[src/rtl/if_fetch.sv]
// Instruction fetch unit: issues word-aligned bus requests under a credit limit,
// tags them with their PC, and buffers returned instructions for decode.
module if_fetch #(
  parameter int CPU_WIDTH = 32,
  parameter int DEPTH     = 2
) (
  input  logic                 clk,
  input  logic                 rst_n,
  input  logic                 jtag_reset_flag_i,
  input  logic [CPU_WIDTH-1:0] pc_i,
  input  logic                 flush_i,
  output logic                 pc_advance_o,
  output logic                 pc_stall_o,
  output logic                 ibus_req_o,
  output logic [CPU_WIDTH-1:0] ibus_addr_o,
  input  logic                 ibus_gnt_i,
  input  logic                 ibus_rvalid_i,
  input  logic [CPU_WIDTH-1:0] ibus_rdata_i,
  output logic                 inst_valid_o,
  output logic [CPU_WIDTH-1:0] inst_o,
  output logic [CPU_WIDTH-1:0] inst_pc_o,
  input  logic                 inst_ready_i
);

  localparam int AW = $clog2(DEPTH);
  localparam int CW = $clog2(DEPTH + 1);
  localparam logic [CW:0] DEPTH_C = (CW + 1)'(DEPTH);

  logic [CW-1:0]        out_cnt, disc_cnt, fifo_cnt;
  logic [AW-1:0]        tag_wr, tag_rd, fifo_wr, fifo_rd;
  logic [CPU_WIDTH-1:0] tag_mem  [DEPTH];
  logic [CPU_WIDTH-1:0] pc_mem   [DEPTH];
  logic [CPU_WIDTH-1:0] data_mem [DEPTH];
  logic [CW:0]          credit_used;
  logic                 grant, resp, drop, push, pop;
  logic                 unused_pc_lsb;

  // Credit counts registered state only, so a decode pop frees a slot one cycle later.
  assign credit_used   = {1'b0, out_cnt} + {1'b0, fifo_cnt};
  assign ibus_req_o    = ~flush_i & (credit_used < DEPTH_C);
  assign ibus_addr_o   = {pc_i[CPU_WIDTH-1:2], 2'b00};
  assign unused_pc_lsb = ^pc_i[1:0];

  assign grant        = ibus_req_o & ibus_gnt_i;
  assign pc_advance_o = grant;
  assign pc_stall_o   = ~pc_advance_o & ~flush_i;

  assign resp = ibus_rvalid_i;
  assign drop = resp & (disc_cnt != '0);
  assign push = resp & ~drop & ~flush_i;

  // Decode handshake: the head transfers on a cycle where inst_valid_o and
  // inst_ready_i are both high; while valid and not ready the head holds.
  assign inst_valid_o = (fifo_cnt != '0);
  assign inst_o       = data_mem[fifo_rd];
  assign inst_pc_o    = pc_mem[fifo_rd];
  assign pop          = inst_valid_o & inst_ready_i & ~flush_i;

  always_ff @(posedge clk) begin
    if (grant) tag_mem[tag_wr] <= ibus_addr_o;
  end

  always_ff @(posedge clk or negedge rst_n) begin
    if (!rst_n) begin
      tag_wr   <= '0;
      tag_rd   <= '0;
      out_cnt  <= '0;
      disc_cnt <= '0;
    end else if (jtag_reset_flag_i) begin
      tag_wr   <= '0;
      tag_rd   <= '0;
      out_cnt  <= '0;
      disc_cnt <= '0;
    end else begin
      if (grant) tag_wr <= tag_wr + AW'(1);
      if (resp)  tag_rd <= tag_rd + AW'(1);
      case ({grant, resp})
        2'b10:   out_cnt <= out_cnt + CW'(1);
        2'b01:   out_cnt <= out_cnt - CW'(1);
        default: ;
      endcase
      // Everything still outstanding after a flush belongs to the old stream.
      if (flush_i)   disc_cnt <= out_cnt - CW'(resp);
      else if (drop) disc_cnt <= disc_cnt - CW'(1);
    end
  end

  always_ff @(posedge clk or negedge rst_n) begin
    if (!rst_n) begin
      fifo_wr  <= '0;
      fifo_rd  <= '0;
      fifo_cnt <= '0;
      for (int i = 0; i < DEPTH; i++) begin
        pc_mem[i]   <= '0;
        data_mem[i] <= '0;
      end
    end else if (jtag_reset_flag_i) begin
      fifo_wr  <= '0;
      fifo_rd  <= '0;
      fifo_cnt <= '0;
      for (int i = 0; i < DEPTH; i++) begin
        pc_mem[i]   <= '0;
        data_mem[i] <= '0;
      end
    end else if (flush_i) begin
      fifo_wr  <= '0;
      fifo_rd  <= '0;
      fifo_cnt <= '0;
    end else begin
      if (push) begin
        pc_mem[fifo_wr]   <= tag_mem[tag_rd];
        data_mem[fifo_wr] <= ibus_rdata_i;
        fifo_wr           <= fifo_wr + AW'(1);
      end
      if (pop) fifo_rd <= fifo_rd + AW'(1);
      case ({push, pop})
        2'b10:   fifo_cnt <= fifo_cnt + CW'(1);
        2'b01:   fifo_cnt <= fifo_cnt - CW'(1);
        default: ;
      endcase
    end
  end

endmodule

[config.mk]
export PLATFORM = ihp-sg13g2
export DESIGN_NAME = if_fetch
export DESIGN_NICKNAME = d
export VERILOG_FILES = /design/src/rtl/if_fetch.sv
export SDC_FILE = /design/constraint.sdc
export NUM_CORES = 1
export LEC_CHECK = 0
export BUFFER_PORTS_ARGS = -buffer_cell sg13g2_buf_2
export CORE_UTILIZATION = 55
export DETAILED_ROUTE_END_ITERATION = 16
export GPL_TIMING_DRIVEN = 0
export PLACE_DENSITY = 0.88
export SYNTH_ARGS = -nofsm -noshare
export SYNTH_HDL_FRONTEND = slang
export SYNTH_SLANG_ARGS = --single-unit
[constraint.sdc]
create_clock -name clk -period 2.59 [get_ports clk]
set_clock_uncertainty 0.05 [all_clocks]
set_input_delay 0.1295 -clock clk [delete_from_list [all_inputs] [get_ports clk]]
set_output_delay 0.1295 -clock clk [all_outputs]
set_load 0.005 [all_outputs]
[ihp-sg13g2_excerpts/config.mk]
# Excerpt of ihp-sg13g2/config.mk
# A value set with ?= is a default, which the design's own settings replace.
export DONT_USE_CELLS += \
sg13g2_lgcp_1 \
sg13g2_sighold \
sg13g2_slgcp_1 \
sg13g2_dfrbp_2
export IO_PLACER_V ?= Metal2
export IO_PLACER_H ?= Metal3
export CORE_MARGIN ?= 17.5
export PLACE_DENSITY ?= 0.65
export MIN_ROUTING_LAYER    ?= Metal2
export MAX_ROUTING_LAYER    ?= Metal5
[ihp-sg13g2_excerpts/tech.lef]
# Excerpt of ihp-sg13g2/lef/sg13g2_tech.lef
LAYER Metal1
  TYPE ROUTING ;
  DIRECTION HORIZONTAL ;
  PITCH 0.42 ;
  WIDTH 0.16 ;
END Metal1
LAYER Metal2
  TYPE ROUTING ;
  DIRECTION VERTICAL ;
  PITCH 0.48 ;
  WIDTH 0.20 ;
END Metal2
LAYER Metal3
  TYPE ROUTING ;
  DIRECTION HORIZONTAL ;
  PITCH 0.42 ;
  WIDTH 0.20 ;
END Metal3
LAYER Metal4
  TYPE ROUTING ;
  DIRECTION VERTICAL ;
  PITCH 0.48 ;
  WIDTH 0.20 ;
END Metal4
LAYER Metal5
  TYPE ROUTING ;
  DIRECTION HORIZONTAL ;
  PITCH 0.42 ;
  WIDTH 0.20 ;
END Metal5
# Excerpt of ihp-sg13g2/lef/sg13g2_stdcell.lef
SITE CoreSite
  CLASS CORE ;
  SIZE 0.48 BY 3.78 ;
END CoreSite
[ihp-sg13g2_excerpts/setRC.tcl]
# Excerpt of ihp-sg13g2/setRC.tcl
# Resistance in kohm and capacitance in pF, per um of wire. Final timing uses extracted values instead.
set_layer_rc -layer Metal2 -resistance 2.53519E-03 -capacitance 1.69121E-04
set_layer_rc -layer Metal3 -resistance 1.54329E-03 -capacitance 1.82832E-04
set_layer_rc -layer Metal4 -resistance 6.31424E-04 -capacitance 1.66454E-04
set_layer_rc -layer Metal5 -resistance 6.84051E-04 -capacitance 8.57431E-05
set_wire_rc -signal -resistance 2.07259E-03 -capacitance 1.73072E-04
set_wire_rc -clock -resistance 2.48603E-03 -capacitance 1.44812E-04
[ihp-sg13g2_excerpts/cells.lib]
/* An excerpt, not the whole library; the values are those that the flow read. Cells: for some kinds
   of gate, the type with the most total area after synthesis of the first run. Some cells of the
   worst setup path after layout of the first run are included. Some of that path's arcs have their
   delay table, with only the index points near the path's slews and loads. Everything else is left
   out. */
/* ihp-sg13g2/lib/sg13g2_stdcell_typ_1p20V_25C.lib */
library (sg13g2_stdcell_typ_1p20V_25C) {
  delay_model : table_lookup;
  capacitive_load_unit (1,pf);
  leakage_power_unit : "1pW";
  time_unit : "1ns";
  voltage_unit : "1V";
  nom_temperature : 25;
  nom_voltage : 1.2;
  operating_conditions (sg13g2_stdcell_typ_1p20V_25C) {
    process : 1;
    temperature : 25;
    voltage : 1.2;
  }
  lu_table_template (TIMING_DELAY_7x7ds1) {
    variable_1 : input_net_transition;
    variable_2 : total_output_net_capacitance;
  }
  cell (sg13g2_buf_1) {
    area : 7.2576;
    pin (X) {
      direction : "output";
      function : "A";
      max_capacitance : 0.3;
      timing () {
        related_pin : "A";
        timing_sense : positive_unate;
        timing_type : combinational;
        cell_rise (TIMING_DELAY_7x7ds1) {
          index_1 ("0.0186, 0.0966, 0.174, 0.3294, 0.6408");
          index_2 ("0.001, 0.0234, 0.039, 0.0648");
          values ( \
            "0.0497009, 0.115315, 0.158891, 0.230819", \
            "0.0829743, 0.149228, 0.192875, 0.26469", \
            "0.103788, 0.170779, 0.214343, 0.286279", \
            "0.132908, 0.202704, 0.246186, 0.317797", \
            "0.172056, 0.249008, 0.292117, 0.363637" \
          );
        }
      }
    }
    pin (A) {
      direction : "input";
      capacitance : 0.00226339;
    }
  }
  cell (sg13g2_buf_2) {
    area : 9.072;
    pin (X) {
      direction : "output";
      function : "A";
      max_capacitance : 0.6;
      timing () {
        related_pin : "A";
        timing_sense : positive_unate;
        timing_type : combinational;
        cell_rise (TIMING_DELAY_7x7ds1) {
          index_1 ("0.0966, 0.174, 0.3294, 0.6408");
          index_2 ("0.001, 0.0468");
          values ( \
            "0.0935084, 0.164723", \
            "0.117733, 0.190429", \
            "0.152792, 0.229717", \
            "0.200937, 0.287749" \
          );
        }
        cell_fall (TIMING_DELAY_7x7ds1) {
          index_1 ("0.0966, 0.174");
          index_2 ("0.001, 0.0468");
          values ( \
            "0.0973287, 0.160149", \
            "0.121182, 0.185907" \
          );
        }
      }
    }
    pin (A) {
      direction : "input";
      capacitance : 0.00261926;
    }
  }
  cell (sg13g2_buf_8) {
    area : 23.5872;
    cell_leakage_power : 692.69;
    pin (X) {
      direction : "output";
      function : "A";
      max_capacitance : 2.4;
    }
    pin (A) {
      direction : "input";
      capacitance : 0.00856578;
    }
  }
  cell (sg13g2_dfrbpq_1) {
    area : 48.9888;
    cell_leakage_power : 510.516;
    pin (Q) {
      direction : "output";
      function : "IQ";
      max_capacitance : 0.3;
      timing () {
        related_pin : "CLK";
        timing_sense : non_unate;
        timing_type : rising_edge;
        cell_rise (TIMING_DELAY_7x7ds1) {
          index_1 ("0.0186, 0.0966");
          index_2 ("0.001, 0.0234");
          values ( \
            "0.156312, 0.221556", \
            "0.193883, 0.259702" \
          );
        }
      }
    }
    pin (CLK) {
      direction : "input";
      capacitance : 0.00276968;
    }
    pin (D) {
      direction : "input";
      capacitance : 0.00141962;
    }
    pin (RESET_B) {
      direction : "input";
      capacitance : 0.00508666;
    }
    ff (IQ,IQN) {
      clear : "RESET_B'";
      clocked_on : "CLK";
      next_state : "D";
    }
  }
  cell (sg13g2_mux2_1) {
    area : 18.144;
    cell_leakage_power : 246.339;
    pin (X) {
      direction : "output";
      function : "(!S*A0)+(S*A1)";
      max_capacitance : 0.3;
    }
    pin (A0) {
      direction : "input";
      capacitance : 0.00278055;
    }
    pin (A1) {
      direction : "input";
      capacitance : 0.00288461;
    }
    pin (S) {
      direction : "input";
      capacitance : 0.00505031;
    }
  }
  cell (sg13g2_nand2_1) {
    area : 7.2576;
    cell_leakage_power : 81.2456;
    pin (Y) {
      direction : "output";
      function : "!(A*B)";
      max_capacitance : 0.3;
    }
    pin (A) {
      direction : "input";
      capacitance : 0.00288593;
    }
    pin (B) {
      direction : "input";
      capacitance : 0.00297812;
    }
  }
  cell (sg13g2_o21ai_1) {
    area : 9.072;
    cell_leakage_power : 126.64;
    pin (Y) {
      direction : "output";
      function : "!((A1+A2)*B1)";
      max_capacitance : 0.3;
      timing () {
        related_pin : "A1";
        timing_sense : negative_unate;
        timing_type : combinational;
        cell_fall (TIMING_DELAY_7x7ds1) {
          index_1 ("0.174, 0.3294");
          index_2 ("0.001, 0.0234");
          values ( \
            "0.089886, 0.206298", \
            "0.11147, 0.254549" \
          );
        }
      }
    }
    pin (A1) {
      direction : "input";
      capacitance : 0.00337155;
    }
    pin (A2) {
      direction : "input";
      capacitance : 0.0033406;
    }
    pin (B1) {
      direction : "input";
      capacitance : 0.00320963;
    }
  }
}
# Cells and area after synthesis of the first run, for the excerpt's cell types

Instances and area:

| cell             | count | total area (um^2) |
|---|---|---|
| dfrbpq_1         | 194   | 9503.8 |
| o21ai_1          | 190   | 1723.7 |
| mux2_1           | 90    | 1633.0 |
| nand2_1          | 189   | 1371.7 |
| buf_8            | 31    | 731.2 |
| buf_1            | 53    | 384.7 |
| buf_2            | 1     | 9.1 |
| other types (28) | 187   | 1495.1 |
| total            | 935   | 16852.1 |

# Cell delays on the worst setup path of the routed design of the first run

With extracted wires. A load is pins plus wire; the timer also models wire resistance, so a delay can differ from the table's value at that load.

Kind: register to output
Clock arrival at the launching flip-flop: 0.3672 ns

Arcs:

| cell     | arc      | edge in and out | input wire delay (ns) | input slew (ns) | fanout | output load (pF) | arc delay (ns) |
|---|---|---|---|---|---|---|---|
| dfrbpq_1 | CLK -> Q | rise -> rise    | 0.0000                | 0.0291          | 1      | 0.0025           | 0.1659 |
| buf_1    | A -> X   | rise -> rise    | 0.0000                | 0.0227          | 8      | 0.0562           | 0.2076 |
| buf_2    | A -> X   | rise -> rise    | 0.0015                | 0.2331          | 3      | 0.0274           | 0.1735 |
| buf_1    | A -> X   | rise -> rise    | 0.0001                | 0.0705          | 8      | 0.0637           | 0.2496 |
| buf_1    | A -> X   | rise -> rise    | 0.0005                | 0.2630          | 3      | 0.0145           | 0.1618 |
| buf_1    | A -> X   | rise -> rise    | 0.0001                | 0.0719          | 8      | 0.0552           | 0.2262 |
| o21ai_1  | A1 -> Y  | rise -> fall    | 0.0017                | 0.2290          | 1      | 0.0139           | 0.1698 |
| buf_2    | A -> X   | fall -> fall    | 0.0004                | 0.1195          | 1      | 0.0080           | 0.1141 |

Arrival: 1.8404 ns
Data required time: 2.4105 ns
Path slack: 0.5701 ns

==> results of run 1 <==
==> layout make-up <==
type	count	area, µm²	area share (%)
Sequential cell	194	9500	43.5
Multi-Input combinational cell	518	5270	24.1
Timing Repair Buffer	298	3060	14.0
Inverter	129	715	3.27
Buffer	92	1350	6.17
Clock inverter	2	10.9	0.0498
Clock buffer	49	1500	6.88
Tie cell	64	464	2.12
==> per-stage QoR <==
step	total power [mW]	hold WS, ps	util [%]
2_1_floorplan	5.17	175	-
3_3_place_gp	5.41	236	63.2
3_5_place_dp	5.46	239	64.9
4_1_cts	8.26	47.9	73.6
5_1_grt	8.49	44.8	73.6
6_report	8.28	66.1	73.6
==> worst max-delay path, stage by stage, from the launching register on <==
cell,delay (ps)
sg13g2_dfrbpq_1,170
sg13g2_buf_1,210
sg13g2_buf_2,170
sg13g2_buf_1,250
sg13g2_buf_1,160
sg13g2_buf_1,230
sg13g2_o21ai_1,170
sg13g2_buf_2,110
==> per-layer routing <==
metal / up-vias / track usage, %
Metal1: 3873 / -
Metal2: 3618 / 30.8
Metal3: 399 / 16.8
Metal4: 17 / 0.620
Metal5: - / 0
==> layout by cell type (no fill, tap or decap), types with 2 or more instances in the layout <==
cell type / count
sg13g2_nor4_2: 2
sg13g2_nand2b_2: 2
sg13g2_a221oi_1: 2
sg13g2_nor2b_1: 4
sg13g2_a21oi_1: 5
sg13g2_tiehi: 60
sg13g2_buf_16: 20
sg13g2_buf_4: 3
sg13g2_nor2_1: 9
sg13g2_nand2_1: 189
sg13g2_inv_1: 130
sg13g2_xnor2_1: 4
sg13g2_o21ai_1: 190
sg13g2_or2_1: 3
sg13g2_nor3_1: 2
sg13g2_buf_8: 64
sg13g2_or2_2: 2
sg13g2_mux2_1: 90
sg13g2_dfrbpq_1: 194
sg13g2_nand2b_1: 3
sg13g2_buf_1: 123
sg13g2_buf_2: 163
sg13g2_dlygate4sd3_1: 66
sg13g2_tielo: 4
==> worst max-delay path by stage <==
stage,from,endpoint,slack (ps),depth (start not counted)
finish,fifo_rd,inst_pc_o[13],570,7
floorplan,fifo_cnt[0],tag_mem[0][0],1600,8
global placement,rst_n,fifo_cnt[0],520,1
global route,fifo_rd,inst_o[16],370,7
detailed placement,fifo_rd,inst_pc_o[22],880,7
CTS,fifo_rd,inst_pc_o[22],490,7
==> power groups by stage <==
stage / Sequential [mW] / Clock, mW / Combinational, mW
after CTS: 4.67 / 2.76 / 0.827
after global routing: 4.70 / 2.89 / 0.905
after floorplan: 4.66 / 0 / 0.511
after detailed placement: 4.70 / 0 / 0.757
final: 4.67 / 2.77 / 0.843
after global placement: 4.70 / 0 / 0.709
==> sequential cells by signal, indices dropped and copies added, names as in the netlist, 2 cells and up <==
name,flops
fifo_cnt,2
data_mem,64
pc_mem,60
out_cnt,2
disc_cnt,2
tag_mem,60
==> timing repair <==
action,in CTS,in global routing
resized for setup,0,0
setup buffers,0,0
hold buffers,66,0
setup endpoints to repair,0,0
hold endpoints to repair,133,0
==> cells by family after synthesis <==
| kind of cell | after synthesis | share of synthesized area, % |
|---|---|---|
| compound gates | 199 | 10.8 |
| xor+xnor | 5 | 0.431 |
| buf+inv | 221 | 12.3 |
| flops | 194 | 56.4 |
| mux | 91 | 9.81 |
| other cells | 2 | 0.0861 |
| simple gates | 223 | 10.2 |
==> flow_metrics.env, run 1 <==
export IMPL_timing_final_crit_share_pct=78.0
export IMPL_timing_max_slew_rel_slack_pct=88.4
export IMPL_syn_area_per_cell_um2=18.0
export IMPL_clock_path_buffers=3
export IMPL_detail_routed_via_count_per_cell=5.87
export IMPL_worstHoldPathType="input pin to register"
export IMPL_grt_setup_unrepaired="false"
export IMPL_synth_seq_area_share_pct=56.4
export IMPL_power_share_sequential_pct=56.4
export IMPL_synthesis_instances=935
export IMPL_power_leakage_nw=700
export IMPL_core_region_area_mm2=0.0297
export IMPL_switchingPower_mw=1.42
export IMPL_detailedPlacementHpwl_mm=25.9
export IMPL_finalWeightedCongestion=0.538
export IMPL_r2r_end="pc_mem[36]"
export IMPL_detail_route_first_pass_iterations=5
export IMPL_vdd_ir_drop_worst_mv=24.1
export IMPL_timing_max_transition_violations_final=0
export IMPL_die_w_um=210
export IMPL_worstHoldStart="ibus_gnt_i"
export IMPL_top_layer_used="Metal5"
export IMPL_netlist_area_mm2=0.0169
export IMPL_metal2Wirelength_mm=20.5
export IMPL_congestion_overflow_gr=0
export IMPL_route_metal4_wl_mm=2.64
export IMPL_r2r_setup_slack_ps=1190
export IMPL_tritoncts_num_sinks=194
export IMPL_cp_data_arrival_time_ps=1840
export IMPL_worst_endpoint_required_ps=2410
export IMPL_worst_slew_pin_slew_ps=291
export IMPL_first_iter_violations=568
export IMPL_biggest_area_contributors_in_the_synthesized_netlist="sg13g2_dfrbpq_1, sg13g2_o21ai_1, sg13g2_mux2_1"
export IMPL_share_of_layout_cells_above_drive_strength_1_pct=19.4
export IMPL_tritoncts="built"
export IMPL_clock_root_buffer="sg13g2_buf_8"
export IMPL_ys_warnings_count=1
export IMPL_comb_power_share_pct=10.2
export IMPL_yosysMostFrequentCell="sg13g2_dfrbpq_1"
export IMPL_rows=45
export IMPL_synthToLayoutAreaGrowth_pct=29.8
export IMPL_max_cap_viol_count=0
export IMPL_run_status="finished, violations left"
export IMPL_maximum_number_of_pins_on_one_net_before_global_route_repair=17
export IMPL_sw_frac_of_total_pct=17.1
export IMPL_yosys_area_top_type="sg13g2_dfrbpq_1"
export IMPL_worst_reg2reg_path_depth=7
export IMPL_layout_setup_ws_ps=570
export IMPL_critPathMaxFanout=8
export IMPL_commonest_register_cell_after_synthesis="sg13g2_dfrbpq_1"
export IMPL_track_usage_pct=11.6
export IMPL_dp_cells=1229
export IMPL_p_per_area_mw_per_mm2=379
export IMPL_tritoncts_num_buffers=49
export IMPL_hold_ep="out_cnt[0]"
export IMPL_die_h_um=210
export IMPL_latest_clock_arrival_within_the_worst_skew_pair_ps=370
export IMPL_drc=0
export IMPL_p_int_mw=6.86
export IMPL_dp_worst_setup_slack_ps=876
export IMPL_yosys_top_cells_count="sg13g2_dfrbpq_1, sg13g2_o21ai_1, sg13g2_nand2_1"
export IMPL_failed_checks="max-fanout violations"
export IMPL_antenna_diode_count=0
export IMPL_clock_fmax_mhz=495
export IMPL_clock_power_share_pct=33.4
export IMPL_antenna_found_initial=0
export IMPL_grt_first_pass_wirelength_mm=58.7
export IMPL_setup_total_negative_slack_ps=0
export IMPL_routed_wirelength_mm=39.3
export IMPL_number_of_routed_nets_with_antenna_violations=0
export IMPL_fanout_violations=1
export IMPL_num_vias=7907
export IMPL_timing_hold_worst_path_depth=5
export IMPL_fillCellCount=1150
export IMPL_postSynthRegisterBits=194
export IMPL_dr_wl_metal3_mm=16.1
export IMPL_period_minus_slack_ps=2020
export IMPL_total_die_area_mm2=0.0441
export IMPL_worstSetupEndpointType="output port"
export IMPL_hold_viol_final=0
export IMPL_total_i_o_pin_count=171
export IMPL_cp_start_kind="register"
export IMPL_postLayoutCellArea_mm2=0.0219
export IMPL_htree_num_levels=5
export IMPL_start_util_pct=56.7
export IMPL_synthDistinctLibCells=35
export IMPL_buffer_ports_inserted=162
export IMPL_wl_per_cell_um=29.2
export IMPL_r2r_start="disc_cnt[1]"
export IMPL_post_synth_top_area_fraction_pct=56.4
export IMPL_placedInstanceArea_mm2=0.0193
export IMPL_final_net_count=1417
export IMPL_num_tap_cells=0
export IMPL_finalSetupViolCount=0
export IMPL_worst_setup_hold_path_clk_slew_ps=30
export IMPL_final_cell_count_no_fill=1346
export IMPL_first_global_vias=7931
export IMPL_worstSetupPathType="register to output port"
Note: power is estimated with default switching activity, not from simulation.
==> inputs of run 2 (changes only) <==
Clock period 2.59 ns to 1.95 ns, I/O delays scaled along.
==> run 2 against run 1 <==
  * The run still ends with max-fanout violations unresolved
  * Global-route usage about the same
  * Cell area barely moved
  * Die area unchanged
  * Register-to-register slack got worse by 640 ps
  * Via count decreased by 0.40%
  * Highest routed layer unchanged
  * Clock power rose by 33%
  * Largest power group unchanged
  * Combinational power rose by 33%
  * Sequential share of layout area barely moved
  * Critical endpoint is now inst_o[16]
  * Cell count stayed put
  * Critical path depth fell by 1
==> flow_metrics.env, run 2 (synthesis gave the netlist of run 1 again) <==
export IMPL_rows=45
export IMPL_cp_data_arrival_time_ps=1620
export IMPL_die_w_um=210
export IMPL_total_die_area_mm2=0.0441
export IMPL_p_per_area_mw_per_mm2=503
export IMPL_timing_max_slew_rel_slack_pct=88.7
export IMPL_routed_wirelength_mm=39.3
export IMPL_wl_per_cell_um=29.2
export IMPL_cp_start_kind="register"
export IMPL_start_util_pct=56.7
export IMPL_reg_largest_list="data_mem: 64 flops, pc_mem: 60 flops, tag_mem: 60 flops"
export IMPL_worstSetupEndpointType="output port"
export IMPL_total_i_o_pin_count=171
export IMPL_max_cap_viol_count=0
export IMPL_buffer_ports_inserted=162
export IMPL_placedInstanceArea_mm2=0.0193
export IMPL_hold_viol_final=0
export IMPL_first_global_vias=7934
export IMPL_drc=0
export IMPL_num_vias=7875
export IMPL_vdd_ir_drop_worst_mv=32.4
export IMPL_tritoncts_num_buffers=49
export IMPL_congestion_overflow_gr=0
export IMPL_largest_register_ffs=64
export IMPL_post_cts_setup_buffer_count=0
export IMPL_antenna_diode_count=0
export IMPL_failed_checks="max-fanout violations"
export IMPL_htree_num_levels=5
export IMPL_synthToLayoutAreaGrowth_pct=29.9
export IMPL_fanout_violations=1
export IMPL_finalSetupViolCount=0
export IMPL_track_usage_pct=11.6
export IMPL_latest_clock_arrival_within_the_worst_skew_pair_ps=370
export IMPL_layout_cells_most_common="sg13g2_dfrbpq_1"
export IMPL_clock_root_buffer="sg13g2_buf_8"
export IMPL_core_region_area_mm2=0.0297
export IMPL_detailedPlacementHpwl_mm=25.9
export IMPL_top_register="data_mem"
export IMPL_run_status="finished, violations left"
export IMPL_num_tap_cells=0
export IMPL_tritoncts_num_sinks=194
export IMPL_grt_setup_unrepaired="false"
export IMPL_worstSetupPathType="register to output port"
export IMPL_grt_first_pass_wirelength_mm=58.8
export IMPL_timing_final_crit_share_pct=90.5
export IMPL_clock_fmax_mhz=567
export IMPL_finalWeightedCongestion=0.538
export IMPL_die_h_um=210
export IMPL_worst_endpoint_required_ps=1800
export IMPL_fin_worst_hold_slack_ps=32.6
export IMPL_critical_path_cell_chain="buf_2, buf_2, buf_1, buf_1, o21ai_1, buf_2"
export IMPL_share_of_layout_cells_above_drive_strength_1_pct=19.5
export IMPL_detail_routed_via_count_per_cell=5.85
export IMPL_power_leakage_nw=700
export IMPL_commonest_non_fill_non_tap_cells_in_the_layout="sg13g2_dfrbpq_1, sg13g2_o21ai_1, sg13g2_nand2_1, sg13g2_buf_2, sg13g2_inv_1"
export IMPL_timing_max_transition_violations_final=0
export IMPL_worst_setup_hold_path_clk_slew_ps=30
export IMPL_worst_slew_pin_slew_ps=283
export IMPL_critPathSlowestCell="sg13g2_dfrbpq_2"
export IMPL_clock_path_buffers=3
export IMPL_first_iter_violations=548
export IMPL_cell_seen_most_often_among_critical_path_stages="sg13g2_buf_2"
export IMPL_antenna_found_initial=0
export IMPL_critPathMaxFanout=8
export IMPL_number_of_routed_nets_with_antenna_violations=0
export IMPL_worst_path_largest_cell_delay_ps=260
export IMPL_final_net_count=1417
export IMPL_setup_total_negative_slack_ps=0
export IMPL_worstHoldPathType="input pin to register"
export IMPL_detail_route_first_pass_iterations=5
export IMPL_maximum_number_of_pins_on_one_net_before_global_route_repair=17
export IMPL_tritoncts="built"
export IMPL_postLayoutCellArea_mm2=0.0219
export IMPL_period_minus_slack_ps=1760
run 2: cell count changes in the layout (fill, tap and decap cells not counted), sizes merged:
| cell | delta |
|---|---|
| buf | -1 |
| dlygate4sd3 | +1 |
run 2: worst max-delay path, delay by kind of cell (launching register included):
kind | cells | cell delay (ps)
flops | 1 | 260
buf+inv | 5 | 810
compound gates | 1 | 180
run 2: what timing repair did:
item / CTS / global route
pin swaps: 0 / 0
hold endpoints to repair: 133 / 0
hold buffers: 67 / 0
gates resized for setup: 1 / 1
setup endpoints to repair: 27 / 33
run 2: worst paths after layout:
check	start	end	slack, ps	depth (start not counted)
setup / recovery	fifo_rd	inst_o[16]	190	6
hold / removal	ibus_gnt_i	out_cnt[0]	30	5
setup reg to reg	disc_cnt[1]	pc_mem[44]	550	7
hold reg to reg	pc_mem[28]	pc_mem[28]	240	2
max in group asynchronous	rst_n	pc_mem[8]	870	5
min in group asynchronous	rst_n	pc_mem[58]	290	3
run 2: layer usage:
| metal | GRT usage (%) | wire length (µm) | vias to the layer above |
|---|---|---|---|
| Metal1 | - | - | 3880 |
| Metal2 | 30.8 | 20400 | 3602 |
| Metal3 | 16.8 | 16100 | 388 |
| Metal4 | 0.620 | 2730 | 5 |
| Metal5 | 0 | 45 | - |
run 2: metrics by stage:
step                instances  util [%]  setup slack [ps]  total power [mW]
detailed placement       1229      64.9               268              7.25
CTS                      1347      73.7              5.69              11.0
floorplan                 997         -               958              6.87
finish                   1346      73.6               185              11.0
global route             1346      73.6              57.9              11.3
global placement         1159      63.2             -89.3              7.18
run 2: power breakdown:
| part | internal [mW] | switching (mW) |
|---|---|---|
| registers | 6.04 | 0.161 |
| logic | 0.638 | 0.482 |
| clock network | 2.44 | 1.24 |
run 2: layout make-up:
cell class | count | area [µm²]
Tie cell | 64 | 464
Clock buffer | 49 | 1500
Multi-Input combinational cell | 518 | 5270
Buffer | 91 | 1340
Clock inverter | 2 | 10.9
Timing Repair Buffer | 299 | 3070
Fill cell | 1148 | 7830
Sequential cell | 194 | 9510
Inverter | 129 | 715
==> inputs of run 3 (changes only) <==
Settings changed: CORE_UTILIZATION 55 to 30, PLACE_DENSITY 0.88 to unset.
Clock period 1.95 ns to 1.9 ns, I/O delays scaled along.
==> run 3 against run 2 <==
  * The flow still finishes with violations (max-fanout violations)
  * Cell area rose by 0.11%
  * Power rose by 2.5%
  * Cell count rose by 0.15%
  * Worst setup slack improved by 29 ps
  * Die area rose by 68%
  * Via count fell by 7.5%
  * Wire length fell by 0.30%
  * Core utilization fell by 34 points
  * Combinational power barely moved
  * First-iteration DRC count fell by 45%
  * Clock power rose by 2%
  * Critical path depth did not move
  * Largest power group unchanged
==> flow_metrics.env, run 3 (synthesis gave the netlist of run 1 again) <==
export IMPL_clock_path_buffers=3
export IMPL_hold_viol_final=0
export IMPL_latest_clock_arrival_within_the_worst_skew_pair_ps=370
export IMPL_clock_fmax_mhz=593
export IMPL_finalSetupViolCount=0
export IMPL_rows=62
export IMPL_tritoncts_num_buffers=49
export IMPL_worstSetupEndpointType="output port"
export IMPL_multi_input_comb_area_mm2=0.00527
export IMPL_route_metal4_wl_um=622
export IMPL_num_tap_cells=0
export IMPL_timing_final_crit_share_pct=88.7
export IMPL_number_of_routed_nets_with_antenna_violations=0
export IMPL_synthToLayoutAreaGrowth_pct=30.0
export IMPL_layout_cells_most_common="sg13g2_dfrbpq_1"
export IMPL_power_leakage_nw=2250
export IMPL_cp_data_arrival_time_ps=1540
export IMPL_p_per_area_mw_per_mm2=514
export IMPL_die_w_um=272
export IMPL_timing_critical_path_from="fifo_rd"
export IMPL_grt_setup_unrepaired="false"
export IMPL_metal2Wirelength_mm=21.2
export IMPL_top_register="data_mem"
export IMPL_wl_per_cell_um=29.0
export IMPL_first_global_vias=7895
export IMPL_total_power_mw=11.3
export IMPL_timing_max_slew_rel_slack_pct=86.6
export IMPL_r2r_start="out_cnt[0]"
export IMPL_timing_hold_worst_path_depth=5
export IMPL_vdd_ir_drop_worst_mv=5.15
export IMPL_congestion_overflow_gr=0
export IMPL_final_net_count=1419
export IMPL_run_status="finished, violations left"
export IMPL_fanout_violations=1
export IMPL_worst_endpoint_required_ps=1750
export IMPL_clock_root_buffer="sg13g2_buf_8"
export IMPL_fillCellCount=3430
export IMPL_finalWeightedCongestion=0.506
export IMPL_timing_max_transition_violations_final=0
export IMPL_maximum_number_of_pins_on_one_net_before_global_route_repair=17
export IMPL_routed_wirelength_mm=39.2
export IMPL_total_i_o_pin_count=171
export IMPL_dp_cells=1231
export IMPL_worstHoldPathType="input pin to register"
export IMPL_r2r_end="tag_mem[1][7]"
export IMPL_antenna_diode_count=0
export IMPL_first_iter_violations=303
export IMPL_period_minus_slack_ps=1690
export IMPL_seq_area_mm2=0.00951
export IMPL_tritoncts_num_sinks=194
export IMPL_failed_checks="max-fanout violations"
export IMPL_htree_num_levels=5
export IMPL_total_die_area_mm2=0.0740
export IMPL_final_util_pct=39.5
export IMPL_num_vias=7283
export IMPL_final_cell_count_no_fill=1348
export IMPL_buffer_ports_inserted=162
export IMPL_worst_reg2reg_path_depth=8
export IMPL_commonest_non_fill_non_tap_cells_in_the_layout="sg13g2_dfrbpq_1, sg13g2_o21ai_1, sg13g2_nand2_1, sg13g2_buf_2, sg13g2_inv_1"
export IMPL_share_of_layout_cells_above_drive_strength_1_pct=19.9
export IMPL_cp_start_kind="register"
export IMPL_worstSetupPathType="register to output port"
export IMPL_detail_route_first_pass_iterations=4
export IMPL_start_util_pct=30.4
export IMPL_core_region_area_mm2=0.0555
export IMPL_die_h_um=272
export IMPL_hold_ep="out_cnt[0]"
export IMPL_tritoncts="built"
export IMPL_max_cap_viol_count=0
export IMPL_detail_routed_via_count_per_cell=5.40
export IMPL_reg_largest_list="data_mem: 64 flops, pc_mem: 60 flops, tag_mem: 60 flops"
export IMPL_grt_first_pass_wirelength_mm=58.5
export IMPL_worstHoldStart="ibus_gnt_i"
export IMPL_r2r_setup_slack_ps=480
export IMPL_detailedPlacementHpwl_mm=29.9
export IMPL_antenna_found_initial=0
export IMPL_worst_setup_hold_path_clk_slew_ps=30
export IMPL_critPathMaxFanout=8
export IMPL_worst_slew_pin_slew_ps=335
export IMPL_dr_wl_metal3_mm=17.3
export IMPL_track_usage_pct=7.00
export IMPL_largest_register_ffs=64
export IMPL_drc=0
## run 3: changes by cell type in the layout (fill, tap and decap cells not counted)
cell,delta
sg13g2_buf_2,+5
sg13g2_buf_1,-3
## run 3: routing by layer
layer | GRT usage [%] | part of all wire (%) | vias to the layer above
Metal3 | 11.3 | 44 | 107
Metal4 | 0.0638 | 1.6 | 0
Metal1 | - | - | 3881
Metal5 | 0 | 0 | -
Metal2 | 17.2 | 54 | 3295
## run 3: layout make-up
type | instances | share of cell area (%)
Clock inverter | 2 | 0.0497
Sequential cell | 194 | 43.4
Multi-Input combinational cell | 518 | 24.0
Timing Repair Buffer | 301 | 14.1
Buffer | 91 | 6.13
Inverter | 129 | 3.26
Clock buffer | 49 | 6.87
Tie cell | 64 | 2.12
## run 3: report_power, final
part / switching [mW] / internal, mW / total [mW]
combinational: 0.494 / 0.656 / 1.15
sequential: 0.152 / 6.20 / 6.35
clock: 1.27 / 2.50 / 3.77
total: 1.91 / 9.36 / 11.3
## run 3: through the flow
| stage | worst slack (ps) | setup TNS [ps] | instance area [µm²] | hold WS [ps] |
|---|---|---|---|---|
| floorplan | 908 | 0 | 17300 | 141 |
| global placement | -208 | -20990 | 18800 | 209 |
| detailed placement | 217 | 0 | 19300 | 214 |
| CTS | 6.09 | 0 | 21900 | 5.43 |
| global route | 48.0 | 0 | 21900 | 10.3 |
| finish | 215 | 0 | 21900 | 21.0 |
## run 3: worst max-delay path by stage
stage,end,cells past startpoint
global route,inst_pc_o[22],6
finish,inst_pc_o[22],6
CTS,inst_o[17],7
global placement,pc_mem[20],1
detailed placement,inst_pc_o[22],7
floorplan,tag_mem[0][0],8
## run 3: worst max-delay path: stages, from the launching register on
cell and delay, ps:
sg13g2_dfrbpq_2 240, sg13g2_buf_2 120, sg13g2_buf_2 150, sg13g2_buf_1 140, sg13g2_buf_2 160, sg13g2_o21ai_1 230
sg13g2_buf_2 140
## run 3: timing repair
item / CTS / global route
setup endpoints to repair: 40 / 26
endpoints found under the hold margin: 132 / 0
setup buffers: 0 / 0
pin swaps: 0 / 0
hold buffers: 67 / 0
resized for setup: 5 / 2
